`src/rtl/prod_accumulator.sv`:
```
// Sums a stream of signed 32-bit products into a wide accumulator and presents one result per vector.
// Each result is held until downstream takes it; the next vector's first beat can be accepted in that same cycle.
module prod_accumulator #(
  parameter int N_TERMS = 8,
  parameter int ACC_W   = 40
) (
  input  logic             clk,
  input  logic             rst_n,
  input  logic             in_valid,
  output logic             in_ready,
  input  logic [31:0]      in_prod,
  input  logic             in_last,
  input  logic             clr,
  output logic             out_valid,
  input  logic             out_ready,
  output logic [ACC_W-1:0] out_sum,
  output logic [31:0]      out_sat,
  output logic             out_ovf,
  output logic [8:0]       out_count
);

  typedef enum logic {ACCUM = 1'b0, HOLD = 1'b1} state_t;

  localparam logic [8:0] CNT_MAX = 9'(N_TERMS);

  state_t             state_q, state_d;
  logic [ACC_W-1:0]   acc_q, acc_d;
  logic [8:0]         cnt_q, cnt_d;
  logic [ACC_W-1:0]   out_sum_q, out_sum_d;
  logic [31:0]        out_sat_q, out_sat_d;
  logic               out_ovf_q, out_ovf_d;
  logic [8:0]         out_count_q, out_count_d;

  logic               accept;
  logic               closing;
  logic               sum_fits;
  logic [ACC_W-1:0]   prod_ext;
  logic [ACC_W-1:0]   base_acc;
  logic [8:0]         base_cnt;
  logic [ACC_W-1:0]   sum;
  logic [8:0]         cnt_inc;
  logic [31:0]        sat_val;
  logic [ACC_W-32:0]  sum_hi;

  assign in_ready  = (state_q == ACCUM) | out_ready;
  assign accept    = in_valid & in_ready;
  assign out_valid = (state_q == HOLD);
  assign out_sum   = out_sum_q;
  assign out_sat   = out_sat_q;
  assign out_ovf   = out_ovf_q;
  assign out_count = out_count_q;

  // In HOLD, an accepted beat starts a fresh vector, so it adds onto zero.
  always_comb begin
    prod_ext = {{(ACC_W-32){in_prod[31]}}, in_prod};
    base_acc = (state_q == HOLD) ? '0 : acc_q;
    base_cnt = (state_q == HOLD) ? 9'd0 : cnt_q;
    sum      = base_acc + prod_ext;
    cnt_inc  = base_cnt + 9'd1;
    closing  = in_last | (cnt_inc == CNT_MAX);
    // Fits in 32 bits when every bit from 31 upward matches the sign.
    sum_hi   = sum[ACC_W-1:31];
    sum_fits = (&sum_hi) | ~(|sum_hi);
    if (sum_fits)          sat_val = sum[31:0];
    else if (sum[ACC_W-1]) sat_val = 32'h8000_0000;
    else                   sat_val = 32'h7FFF_FFFF;
  end

  always_comb begin
    state_d     = state_q;
    acc_d       = acc_q;
    cnt_d       = cnt_q;
    out_sum_d   = out_sum_q;
    out_sat_d   = out_sat_q;
    out_ovf_d   = out_ovf_q;
    out_count_d = out_count_q;
    case (state_q)
      ACCUM: begin
        if (clr) begin
          acc_d = '0;
          cnt_d = '0;
        end else if (accept) begin
          if (closing) begin
            state_d     = HOLD;
            acc_d       = '0;
            cnt_d       = '0;
            out_sum_d   = sum;
            out_sat_d   = sat_val;
            out_ovf_d   = ~sum_fits;
            out_count_d = cnt_inc;
          end else begin
            acc_d = sum;
            cnt_d = cnt_inc;
          end
        end
      end
      HOLD: begin
        // clr is ignored here so a presented result is never withdrawn.
        if (out_ready) begin
          if (accept && closing) begin
            acc_d       = '0;
            cnt_d       = '0;
            out_sum_d   = sum;
            out_sat_d   = sat_val;
            out_ovf_d   = ~sum_fits;
            out_count_d = cnt_inc;
          end else if (accept) begin
            state_d = ACCUM;
            acc_d   = sum;
            cnt_d   = cnt_inc;
          end else begin
            state_d = ACCUM;
            acc_d   = '0;
            cnt_d   = '0;
          end
        end
      end
      default: state_d = ACCUM;
    endcase
  end

  always_ff @(posedge clk or negedge rst_n) begin
    if (!rst_n) begin
      state_q     <= ACCUM;
      acc_q       <= '0;
      cnt_q       <= '0;
      out_sum_q   <= '0;
      out_sat_q   <= '0;
      out_ovf_q   <= 1'b0;
      out_count_q <= '0;
    end else begin
      state_q     <= state_d;
      acc_q       <= acc_d;
      cnt_q       <= cnt_d;
      out_sum_q   <= out_sum_d;
      out_sat_q   <= out_sat_d;
      out_ovf_q   <= out_ovf_d;
      out_count_q <= out_count_d;
    end
  end

endmodule

```
`config.mk`:
```
export PLATFORM = asap7
export DESIGN_NAME = prod_accumulator
export DESIGN_NICKNAME = d
export VERILOG_FILES = /design/src/rtl/prod_accumulator.sv
export SDC_FILE = /design/constraint.sdc
export NUM_CORES = 1
export LEC_CHECK = 0
export BUFFER_PORTS_ARGS = -buffer_cell BUFx4_ASAP7_75t_R
export CAP_MARGIN = 15
export CORE_MARGIN = 1.2
export CORE_UTILIZATION = 60
export CORNER = WC
export CTS_CLUSTER_SIZE = 20
export DETAILED_ROUTE_END_ITERATION = 7
export PLACE_DENSITY = 0.82
export SLEW_MARGIN = 10
export SYNTH_ARGS = -nofsm -noshare
export SYNTH_HDL_FRONTEND = slang
export SYNTH_SLANG_ARGS = --single-unit
```
`constraint.sdc`:
```
# times in ps, capacitances in fF
create_clock -name clk -period 1930 [get_ports clk]
set_input_delay 386 -clock clk [delete_from_list [all_inputs] [get_ports clk]]
set_output_delay 386 -clock clk [all_outputs]
set_load 5 [all_outputs]
```
==> run_results.csv, run 1 <==
group,metric,value,unit
cts,clock_path_buffers,2,
setup_path,rr_worst_depth,12,
route,wl_per_cell,2.52,um
sta,slew_headroom,19.6,%
sta,period_needed,1074,ps
yosys,synth_area_leaders,"DFFASRHQNx1 30%, XNOR2x2 5.6%, AO21x1 5.2%",
route,via_count,13600,
sta,hold_viol,0,
final_layout,area_growth,12.8,%
cts,cts_max_level,4,
global_route,grt_usage,13.3,%
placement,place_worst_setup_slack,754,ps
yosys,synth_flop_cell,"DFFASRHQNx1",
yosys,yosys_warnings,1,
final_layout,layout.nets,1530,
global_route,grt_max_degree,79,
floorplan,die_h,19.1,um
sta,slew_viol_final,0,
hold_path,min_path_type,"reg2reg",
floorplan,die-width,19.1,um
global_route,grt_pass1_vias,11700,
sta,whs,83.6,ps
floorplan,core_area,273,um^2
pwr,power_density,1530,nW/um^2
sta,fmax,931,MHz
sta,timing.final.ws_setup,856,ps
sta,setup-violations-final,0,
sta,tns,0,ps
setup_path,criticalPathCategory,"reg2reg",
global_route,grt_pass1_wl,6230,um
sta,worst_pin_slew,257,ps
setup_path,startpoint_type,"register",
setup_path,r2r_slack,856,ps
setup_path,path_max_fanout,78,
yosys,syn_area,166,um^2
setup_path,cp_data_arrival_time,1166,ps
route,viasPerCell,8.38,
cts,cts_root_buf,"BUFx4",
run_status,status,"complete, no violations",
pwr,p_leak,1970,nW
setup_path,worstSetupEndpointType,"register",
final_layout,fillerInstances,1466,
hold_path,min-delay-start,"acc_q[2]$_DFFE_PN0P_",
yosys,synth.distinct_cells,50,
pwr,comb_power_share,48.7,%
cts,postCtsSetupRepairBufs,0,
floorplan,ios,122,
cts,clk_pin_slew,29,ps
pwr,clockPowerShare,22.0,%
placement,hpwl,3060,um
yosys,synth.avg_cell_area,0.128,um^2
pwr,swShare,40.9,%
setup_path,r2r-end,"out_sat[23]$_DFFE_PN0P_",
flow_run,cap_violations,0,
floorplan,die_area,363,um^2
yosys,synth_top_area_cell,"DFFASRHQNx1",
route,routed_wl,4090,um
global_route,grt_overflow,0,
route,drc_errors,0,
placement,gp_congestion,0.614,
pwr,internal_power,0.000168,W
cts,clk_latency,129,ps
route,ant_nets,0,
setup_path,crit_required,2022,ps
placement,port_buffers,121,
final_layout,drive_gt1_share,33.1,%
setup_path,r2r-start,"out_valid$_DFF_PN0_",
cts,clock_sinks,131,
cts,cts_resized,0,
floorplan,initial_utilization,60.9,%
yosys,synthArstFlopShare,100,%
sta,period_share,55.7,%
yosys,synthCells,1298,
hold_path,whs_endpoint,"acc_q[2]$_DFFE_PN0P_",
yosys,synth_most_common_cell,"INVx1",
floorplan,row_count,61,
route,first_pass_iters,4,
yosys,yosysSeqAreaShare,29.8,%
pwr,p_seq_share,29.3,%
cts,numCtsBuffers,17,
pwr,ir_worst_vdd,1.23,mV
cts,cts_tree,"done",
route,drt_iter0_drc,525,
pwr,p_switching,0.000118,W
yosys,yosys.area.top_type_share,29.8,%
yosys,ys_top_cells_by_count,"172 x INVx1, 131 x DFFASRHQNx1, 99 x AO21x1",
hold_path,hold_depth,1,
sta,rsz0062_at_grt,"no",
sta,fin_skew,11.2,ps
yosys,ys_seq_elements,131,
final_layout,num_antenna_cells,0,
cts,hold_buffers,0,
-- routing by layer --
layer | up-vias | global-route usage [%] | wire [um]
M1 | 4870 | - | -
M2 | 7515 | 32.2 | 1380
M3 | 1118 | 27.0 | 2030
M4 | 112 | 2.76 | 564
M5 | 2 | 3.01 | 109
M6 | 2 | 0 | 0
M7 | - | 0 | 2
-- worst max path at each step --
stage	cells after the start	to	slack (ps)	startpoint
final	12	out_sat[23]$_DFFE_PN0P_	856	out_valid$_DFF_PN0_
after global routing	12	out_sat[23]$_DFFE_PN0P_	837	out_valid$_DFF_PN0_
after CTS	14	out_sat[23]$_DFFE_PN0P_	876	in_prod[0]
after detailed placement	14	out_sat[23]$_DFFE_PN0P_	754	in_prod[0]
after global placement	14	out_sat[23]$_DFFE_PN0P_	764	in_prod[0]
after floorplan	15	out_sat[18]$_DFFE_PN0P_	872	in_prod[0]
-- worst max-delay path, stage by stage, from the launching register on --
cell and delay [ps]:
DFFASRHQNx1 105, BUFx5 89, BUFx2 150, AO21x1 63, AO221x1 51, AOI22x1 33
AND2x2 48, AO221x1 57, AO211x2 40, OA211x2 103, NAND2x2 43, AO21x1 104
AND4x1 74
-- state kept, by name (all words and copies together) (netlist names) --
register   flops
out_valid      1
out_sum       40
out_sat       31
out_ovf        1
acc_q         40
out_count      9
cnt_q          9
-- power groups by stage --
stage               sequential (W)  combinational, W   clock, W
global route             0.0000851          0.000145  0.0000654
floorplan                0.0000837          0.000109          0
global placement         0.0000851          0.000138          0
finish                   0.0000843          0.000140  0.0000633
detailed placement       0.0000853          0.000140          0
CTS                      0.0000842          0.000140  0.0000636
-- cell usage in the layout, fill, tap and decap left out, drive strengths merged, types with 27 or more instances in the layout --
cell | Yosys | routed
AND2 | 87 | 87
AND3 | 50 | 50
AO21 | 100 | 100
AO221 | 40 | 40
AOI22 | 29 | 29
AOI221 | 27 | 27
BUF | 87 | 148
DFFASRHQN | 131 | 131
INV | 176 | 185
NAND2 | 89 | 89
OA21 | 63 | 63
OA211 | 63 | 63
OR3 | 61 | 61
TIEHI | 1 | 131
XNOR2 | 59 | 59
-- through the flow --
stage / total power [W] / util, % / cell area [um^2] / std cells
detailed placement: 0.000225 / 66.6 / 182 / 1594
floorplan: 0.000192 / - / 172 / 1428
finish: 0.000288 / 68.8 / 188 / 1625
global route: 0.000296 / 68.8 / 188 / 1625
CTS: 0.000288 / 68.8 / 188 / 1625
global placement: 0.000223 / 66.6 / 182 / 1594
-- layout make-up --
| type | count | area, um^2 | area share, % |
|---|---|---|---|
| repair buffers | 131 | 13.2 | 7.04 |
| inverters | 176 | 7.79 | 4.15 |
| flip-flops and latches | 131 | 49.7 | 26.4 |
| clock buffers | 17 | 3.37 | 1.79 |
| clock inverters | 14 | 2.51 | 1.34 |
| tie cells | 131 | 5.73 | 3.05 |
| well taps | 122 | 3.56 | 1.89 |
| multi-input cells | 903 | 102 | 54.3 |
-- cell families after synthesis --
group / share of synthesized area [%]
fa+ha+maj: 0.359
flops: 29.8
buf+inv: 8.88
compound gates: 32.5
other cells: 0.0263
simple gates: 21.4
xor+xnor: 6.96
(Power assumes the default switching activity.)
==> run 2, diff against run 1 <==
--- a/config.mk
+++ b/config.mk
@@ -5,14 +5,15 @@
 export SDC_FILE = /design/constraint.sdc
 export NUM_CORES = 1
 export LEC_CHECK = 0
+export ABC_AREA = 1
 export BUFFER_PORTS_ARGS = -buffer_cell BUFx4_ASAP7_75t_R
 export CAP_MARGIN = 15
 export CORE_MARGIN = 1.2
-export CORE_UTILIZATION = 60
+export CORE_UTILIZATION = 55
 export CORNER = WC
 export CTS_CLUSTER_SIZE = 20
 export DETAILED_ROUTE_END_ITERATION = 7
-export PLACE_DENSITY = 0.82
+export PLACE_DENSITY = 0.8
 export SLEW_MARGIN = 10
 export SYNTH_ARGS = -nofsm -noshare
 export SYNTH_HDL_FRONTEND = slang
==> constraint.sdc (replaced) <==
# times in ps, capacitances in fF
create_clock -name clk -period 950 [get_ports clk]
set_input_delay 190 -clock clk [delete_from_list [all_inputs] [get_ports clk]]
set_output_delay 190 -clock clk [all_outputs]
set_load 5 [all_outputs]
==> run 2 against run 1 <==
  * Clock-buffer cell count is 2 higher
  * Register-to-register slack got worse by 810 ps
  * Sequential share of layout area up 1.9 points
  * Utilization shrank 3.4 points
  * Clock skew shrank 2.1 ps
  * Clock power grew 100%
  * Fmax increased by 19%
==> run_results.csv, run 2 <==
group,metric,value,unit
run_status,status,"complete, no violations",
final_layout,final_cell_mix,"268 x INVx1, 131 x DFFASRHQNx1, 131 x TIEHIx1",
placement,hpwl,2490,um
yosys,ys_top_cells_by_count,"268 x INVx1, 131 x DFFASRHQNx1, 124 x NOR2x1",
cts,clock_path_buffers,2,
route,first_pass_iters,4,
setup_path,cp_slowest_stage_delay,117,ps
cts,clk_pin_slew,25,ps
setup_path,crit_required,1038,ps
setup_path,critPathSlowestCell,"DFFASRHQNx1",
sta,period_needed,904,ps
yosys,synth_most_common_cell,"INVx1",
final_layout,area_growth,15.7,%
route,wl_per_cell,1.97,um
floorplan,die-width,19.0,um
floorplan,ios,122,
route,viasPerCell,6.82,
yosys,synth_top_area_cell,"DFFASRHQNx1",
sta,slew_headroom,10.2,%
sta,setup-violations-final,0,
sta,fin_skew,9.04,ps
setup_path,r2r_slack,46,ps
cts,numCtsBuffers,17,
yosys,yosysSeqAreaShare,32.9,%
cts,cts_tree,"done",
cts,cts_resized,0,
final_layout,fin_cells,1590,
placement,gp_congestion,0.598,
yosys,synthCells,1217,
pwr,ir_worst_vdd,2.35,mV
cts,cts_root_buf,"BUFx4",
floorplan,initial_utilization,56.5,%
yosys,yosys.area.top_type_share,32.9,%
global_route,grt_usage,10.7,%
sta,fmax,1110,MHz
cts,hold_buffers,0,
route,drc_errors,0,
setup_path,r2r-start,"out_valid$_DFF_PN0_",
placement,port_buffers,121,
setup_path,criticalPathCategory,"reg2reg",
sta,slew_viol_final,0,
final_layout,layout.nets,1496,
yosys,syn_area,151,um^2
setup_path,crit_path_end,"out_sum[14]$_DFFE_PN0P_",
yosys,synth.distinct_cells,32,
yosys,synth.avg_cell_area,0.124,um^2
setup_path,cp-startpoint,"out_valid$_DFF_PN0_",
yosys,ys_seq_elements,131,
route,ant_nets,0,
setup_path,rr_worst_depth,17,
setup_path,path_max_fanout,64,
floorplan,die_area,360,um^2
cts,clk_latency,125,ps
global_route,grt_pass1_vias,9979,
placement,place_inst,1558,
global_route,grt_max_degree,71,
sta,timing.final.ws_setup,45.6,ps
cts,clock_sinks,131,
cts,cts_max_level,4,
sta,worst_pin_slew,287,ps
route,routed_wl,3130,um
yosys,synth_flop_cell,"DFFASRHQNx1",
floorplan,core_area,268,um^2
sta,whs,73.9,ps
global_route,grt_pass1_wl,5040,um
setup_path,crit_chain,"INVx4, BUFx5, NOR2x1, NAND2x1, NOR2x1, INVx1, OR3x1, OR3x1, INVx1, NAND2x1, NOR2x1, AOI21x1, OAI21x1, NAND2x1, BUFx6f, INVx1, OAI21x1",
setup_path,cp_data_arrival_time,992,ps
pwr,power_density,3160,nW/um^2
setup_path,r2r-end,"out_sum[14]$_DFFE_PN0P_",
final_layout,layout_commonest_cell,"INVx1",
setup_path,startpoint_type,"register",
sta,tns,0,ps
final_layout,drive_gt1_share,22.0,%
sta,hold_viol,0,
floorplan,row_count,60,
yosys,synth_area_leaders,"DFFASRHQNx1 33%, AOI21x1 8.6%, OAI21x1 7.8%",
route,drt_iter0_drc,217,
yosys,synthArstFlopShare,100,%
placement,place_worst_setup_slack,39.6,ps
cts,postCtsSetupRepairBufs,0,
flow_run,cap_violations,0,
pwr,power,0.000553,W
sta,period_share,95.2,%
hold_path,min_path_type,"in2async",
global_route,grt_overflow,0,
route,via_count,10900,
yosys,yosys_warnings,1,
pwr,p_leak,1790,nW
floorplan,die_h,19.0,um
setup_path,worstSetupEndpointType,"register",
sta,rsz0062_at_grt,"no",
final_layout,num_antenna_cells,0,
==> run 2: changes by cell type in the layout (fill, tap and decap cells not counted), sizes merged, moves of 33 or more <==
cell   change
OA21      -46
NOR2     +102
INV       +97
OR3       -59
AOI21     +90
XNOR2     -42
OAI21     +87
AND2      -33
AO221     -40
OA211     -61
AND3      -38
==> run 2: worst max-delay path: cells and delay by family (launching register included) <==
family / cells / cell delay (ps)
AOI/OAI and AO/OA: 3 / 91
buffers and inverters: 6 / 343
DFF: 1 / 117
and+or+nand+nor: 8 / 297
==> run 2: worst min-delay path by stage <==
stage | endpoint | start | slack (ps) | depth (start not counted)
after floorplan | out_sum[13]$_DFFE_PN0P_ | out_sum[13]$_DFFE_PN0P_ | 79 | 1
after global placement | out_sum[14]$_DFFE_PN0P_ | out_sum[14]$_DFFE_PN0P_ | 83 | 1
after detailed placement | acc_q[3]$_DFFE_PN0P_ | acc_q[3]$_DFFE_PN0P_ | 83 | 1
after CTS | acc_q[37]$_DFFE_PN0P_ | acc_q[37]$_DFFE_PN0P_ | 83 | 1
after global routing | out_sum[7]$_DFFE_PN0P_ | out_sum[7]$_DFFE_PN0P_ | 85 | 1
final | acc_q[9]$_DFFE_PN0P_ | rst_n | 74 | 1
==> run 2: cell families (layout without fill, tap and decap cells) <==
group	after synthesis	count (layout)	synth area share, %
AOI/OAI and AO/OA	356	356	27.0
xor gates and xnor gates	57	57	6.05
adders and majority gates	1	1	0.135
buffers and inverters	317	440	11.1
DFF	131	131	32.9
other	1	131	0.0289
and+or+nand+nor	354	354	22.9
==> run 2: area by class of cell <==
class	instances	area, um^2
tap	120	3.50
clock inverter	13	1.65
fill	1431	92.8
clock buffer	19	3.62
sequential	131	49.7
inverter	271	11.9
tie	131	5.73
timing repair buffer	137	14.1
multi-input combinational	768	84.7
==> run 2: through the flow <==
step / util [%] / cell area, um^2
CTS: 65.3 / 175
finish: 65.3 / 175
global route: 65.3 / 175
global placement: 63.4 / 170
floorplan: - / 157
detailed placement: 63.4 / 170
==> run 2: power by group <==
| part | total, W | switching [W] | internal [W] |
|---|---|---|---|
| Clock | 0.000127 | 0.0000589 | 0.0000678 |
| Combinational | 0.000274 | 0.000166 | 0.000107 |
| Sequential | 0.000152 | 0.0000120 | 0.000140 |
| Total | 0.000553 | 0.000237 | 0.000315 |
==> run 2: metal layers <==
metal  wire, um  vias to the layer above  track usage [%]
M4          333                       94             2.27
M3         1530                      636             21.1
M6            0                        0                0
M2         1170                     5974             26.3
M5          102                        0             2.59
M7            0                        -                0
M1            -                     4147                -
==> run 3, diff against run 2 <==
--- a/config.mk
+++ b/config.mk
@@ -9,11 +9,11 @@
 export BUFFER_PORTS_ARGS = -buffer_cell BUFx4_ASAP7_75t_R
 export CAP_MARGIN = 15
 export CORE_MARGIN = 1.2
-export CORE_UTILIZATION = 55
+export CORE_UTILIZATION = 60
 export CORNER = WC
 export CTS_CLUSTER_SIZE = 20
 export DETAILED_ROUTE_END_ITERATION = 7
-export PLACE_DENSITY = 0.8
+export PLACE_DENSITY_LB_ADDON = 0.12
 export SLEW_MARGIN = 10
 export SYNTH_ARGS = -nofsm -noshare
 export SYNTH_HDL_FRONTEND = slang
==> constraint.sdc (replaced) <==
# times in ps, capacitances in fF
create_clock -name clk -period 1020 [get_ports clk]
set_input_delay 204 -clock clk [delete_from_list [all_inputs] [get_ports clk]]
set_output_delay 204 -clock clk [all_outputs]
set_load 5 [all_outputs]
==> run 3 against run 2 <==
  * Utilization is 5.2 points higher
  * Critical path type unchanged
  * Largest power group unchanged
  * Hold slack better by 9.0 ps
  * Clock-buffer cell count is 2 higher
  * Final cell count is 0.44% lower
  * Largest cell class unchanged
  * Wire length is 0.83% lower
  * Power is 5.6% lower
==> run_results.csv, run 3 (synthesized netlist as in run 2, its figures left out) <==
group,metric,value,unit
sta,slew_viol_final,0,
route,drc_errors,0,
run_status,status,"complete, no violations",
placement,place_worst_setup_slack,79.5,ps
setup_path,path_max_fanout,25,
placement,gp_congestion,0.601,
sta,period_share,93.1,%
final_layout,layout_commonest_cell,"INVx1",
route,viasPerCell,6.91,
setup_path,criticalPathCategory,"reg2reg",
global_route,grt_usage,11.4,%
setup_path,crit_chain,"INVx4, NOR2x1, NAND2x1, FAx1, NAND3x1, OAI21x1, INVx1, NOR2x1, OAI21x1, OAI21x1, AOI21x1, XOR2x2, NAND2x1, NOR2x1, NAND2x2, BUFx2, AOI21x1, OAI21x1",
sta,rsz0062_at_grt,"no",
cts,clk_pin_slew,25,ps
setup_path,startpoint_type,"register",
floorplan,ios,122,
global_route,grt_pass1_vias,9965,
sta,tns,0,ps
floorplan,core_area,248,um^2
placement,place_inst,1551,
sta,fin_skew,10.7,ps
final_layout,layout.nets,1493,
route,first_pass_iters,4,
route,wl_per_cell,1.96,um
flow_run,cap_violations,0,
cts,cts_resized,0,
sta,setup-violations-final,0,
setup_path,path_depth,18,
final_layout,num_antenna_cells,0,
sta,fmax,1050,MHz
cts,hold_buffers,0,
cts,cts_max_level,4,
global_route,grt_overflow,0,
hold_path,min_path_type,"reg2reg",
cts,clock_path_buffers,2,
setup_path,critPathSlowestCell,"DFFASRHQNx1",
setup_path,cp_slowest_stage_delay,134,ps
final_layout,fin_cells,1583,
sta,hold_viol,0,
floorplan,row_count,58,
setup_path,crit_required,1108,ps
floorplan,die_area,334,um^2
cts,cts_tree,"done",
setup_path,rr_worst_depth,18,
sta,timing.final.ws_setup,70.4,ps
cts,cts_root_buf,"BUFx4",
global_route,grt_pass1_wl,5050,um
final_layout,area_growth,15.7,%
setup_path,worst_path_most_repeated_cell,"OAI21x1",
pwr,p_leak,1800,nW
route,via_count,10900,
pwr,ir_worst_vdd,1.81,mV
sta,slew_headroom,26.1,%
setup_path,worstSetupEndpointType,"register",
cts,clk_latency,126,ps
floorplan,die-width,18.3,um
placement,port_buffers,121,
cts,clock_sinks,131,
setup_path,cp_num_buf_inv,3,
setup_path,critical-path-top-delay-family,"simple AND/OR/NAND/NOR gates",
final_layout,final_cell_mix,"268 x INVx1, 131 x DFFASRHQNx1, 131 x TIEHIx1",
cts,postCtsSetupRepairBufs,0,
floorplan,initial_utilization,61.0,%
global_route,grt_max_degree,77,
route,ant_nets,0,
floorplan,die_h,18.3,um
pwr,power,0.000522,W
route,drt_iter0_drc,228,
hold_path,hold_depth,1,
sta,period_needed,950,ps
route,routed_wl,3100,um
sta,whs,82.9,ps
final_layout,drive_gt1_share,21.8,%
cts,numCtsBuffers,17,
sta,worst_pin_slew,237,ps
pwr,power_density,2980,nW/um^2
setup_path,cp_data_arrival_time,1037,ps
placement,hpwl,2440,um
-- run 3: cell types whose count changed in the layout (fill, tap and decap cells not counted), sizes merged --
cell	change
BUF	-1
INV	-2
-- run 3: worst paths after layout --
path | from | endpoint | slack [ps]
worst min-delay path | acc_q[35]$_DFFE_PN0P_ | acc_q[35]$_DFFE_PN0P_ | 83
worst min register to register | acc_q[35]$_DFFE_PN0P_ | acc_q[35]$_DFFE_PN0P_ | 83
min in group asynchronous | rst_n | out_count[4]$_DFFE_PN0P_ | 102
max in group asynchronous | rst_n | out_sum[8]$_DFFE_PN0P_ | 699
worst max register to register | out_valid$_DFF_PN0_ | out_sat[29]$_DFFE_PN0P_ | 70
worst max-delay path | out_valid$_DFF_PN0_ | out_sat[29]$_DFFE_PN0P_ | 70
-- run 3: through the flow --
step | util [%] | cell area [um^2]
floorplan | - | 157
global placement | 68.3 | 169
detailed placement | 68.3 | 169
CTS | 70.6 | 175
global route | 70.6 | 175
finish | 70.6 | 175
-- run 3: per-layer routing --
metal	wire length, um	up-vias	GRT usage, %
M7	0	-	0
M6	0	0	0
M5	92	2	2.88
M4	327	93	2.07
M3	1470	650	21.8
M2	1220	6045	29.3
M1	-	4141	-
-- run 3: worst reg2reg max path, delay by kind of cell, from the launching register on --
| kind | cells | stage delay, ps |
|---|---|---|
| AND/OR/NAND/NOR | 7 | 301 |
| adder cells (fa/ha/maj) | 1 | 52 |
| XOR/XNOR | 1 | 57 |
| AO/OA/AOI/OAI | 6 | 176 |
| buffers and inverters | 3 | 193 |
| flip-flops | 1 | 134 |
-- run 3: power breakdown --
part	internal [W]	total, W	switching (W)
sequential	0.000130	0.000142	0.0000112
combinational	0.0000997	0.000255	0.000154
clock	0.0000697	0.000125	0.0000553
-- run 3: layout make-up --
type | instances | area [um^2]
Clock buffer | 21 | 4.05
Multi-Input combinational cell | 768 | 84.7
Tap cell | 116 | 3.38
Clock inverter | 11 | 1.53
Sequential cell | 131 | 49.7
Tie cell | 131 | 5.73
Fill cell | 1357 | 72.9
Timing Repair Buffer | 134 | 13.9
Inverter | 271 | 11.9
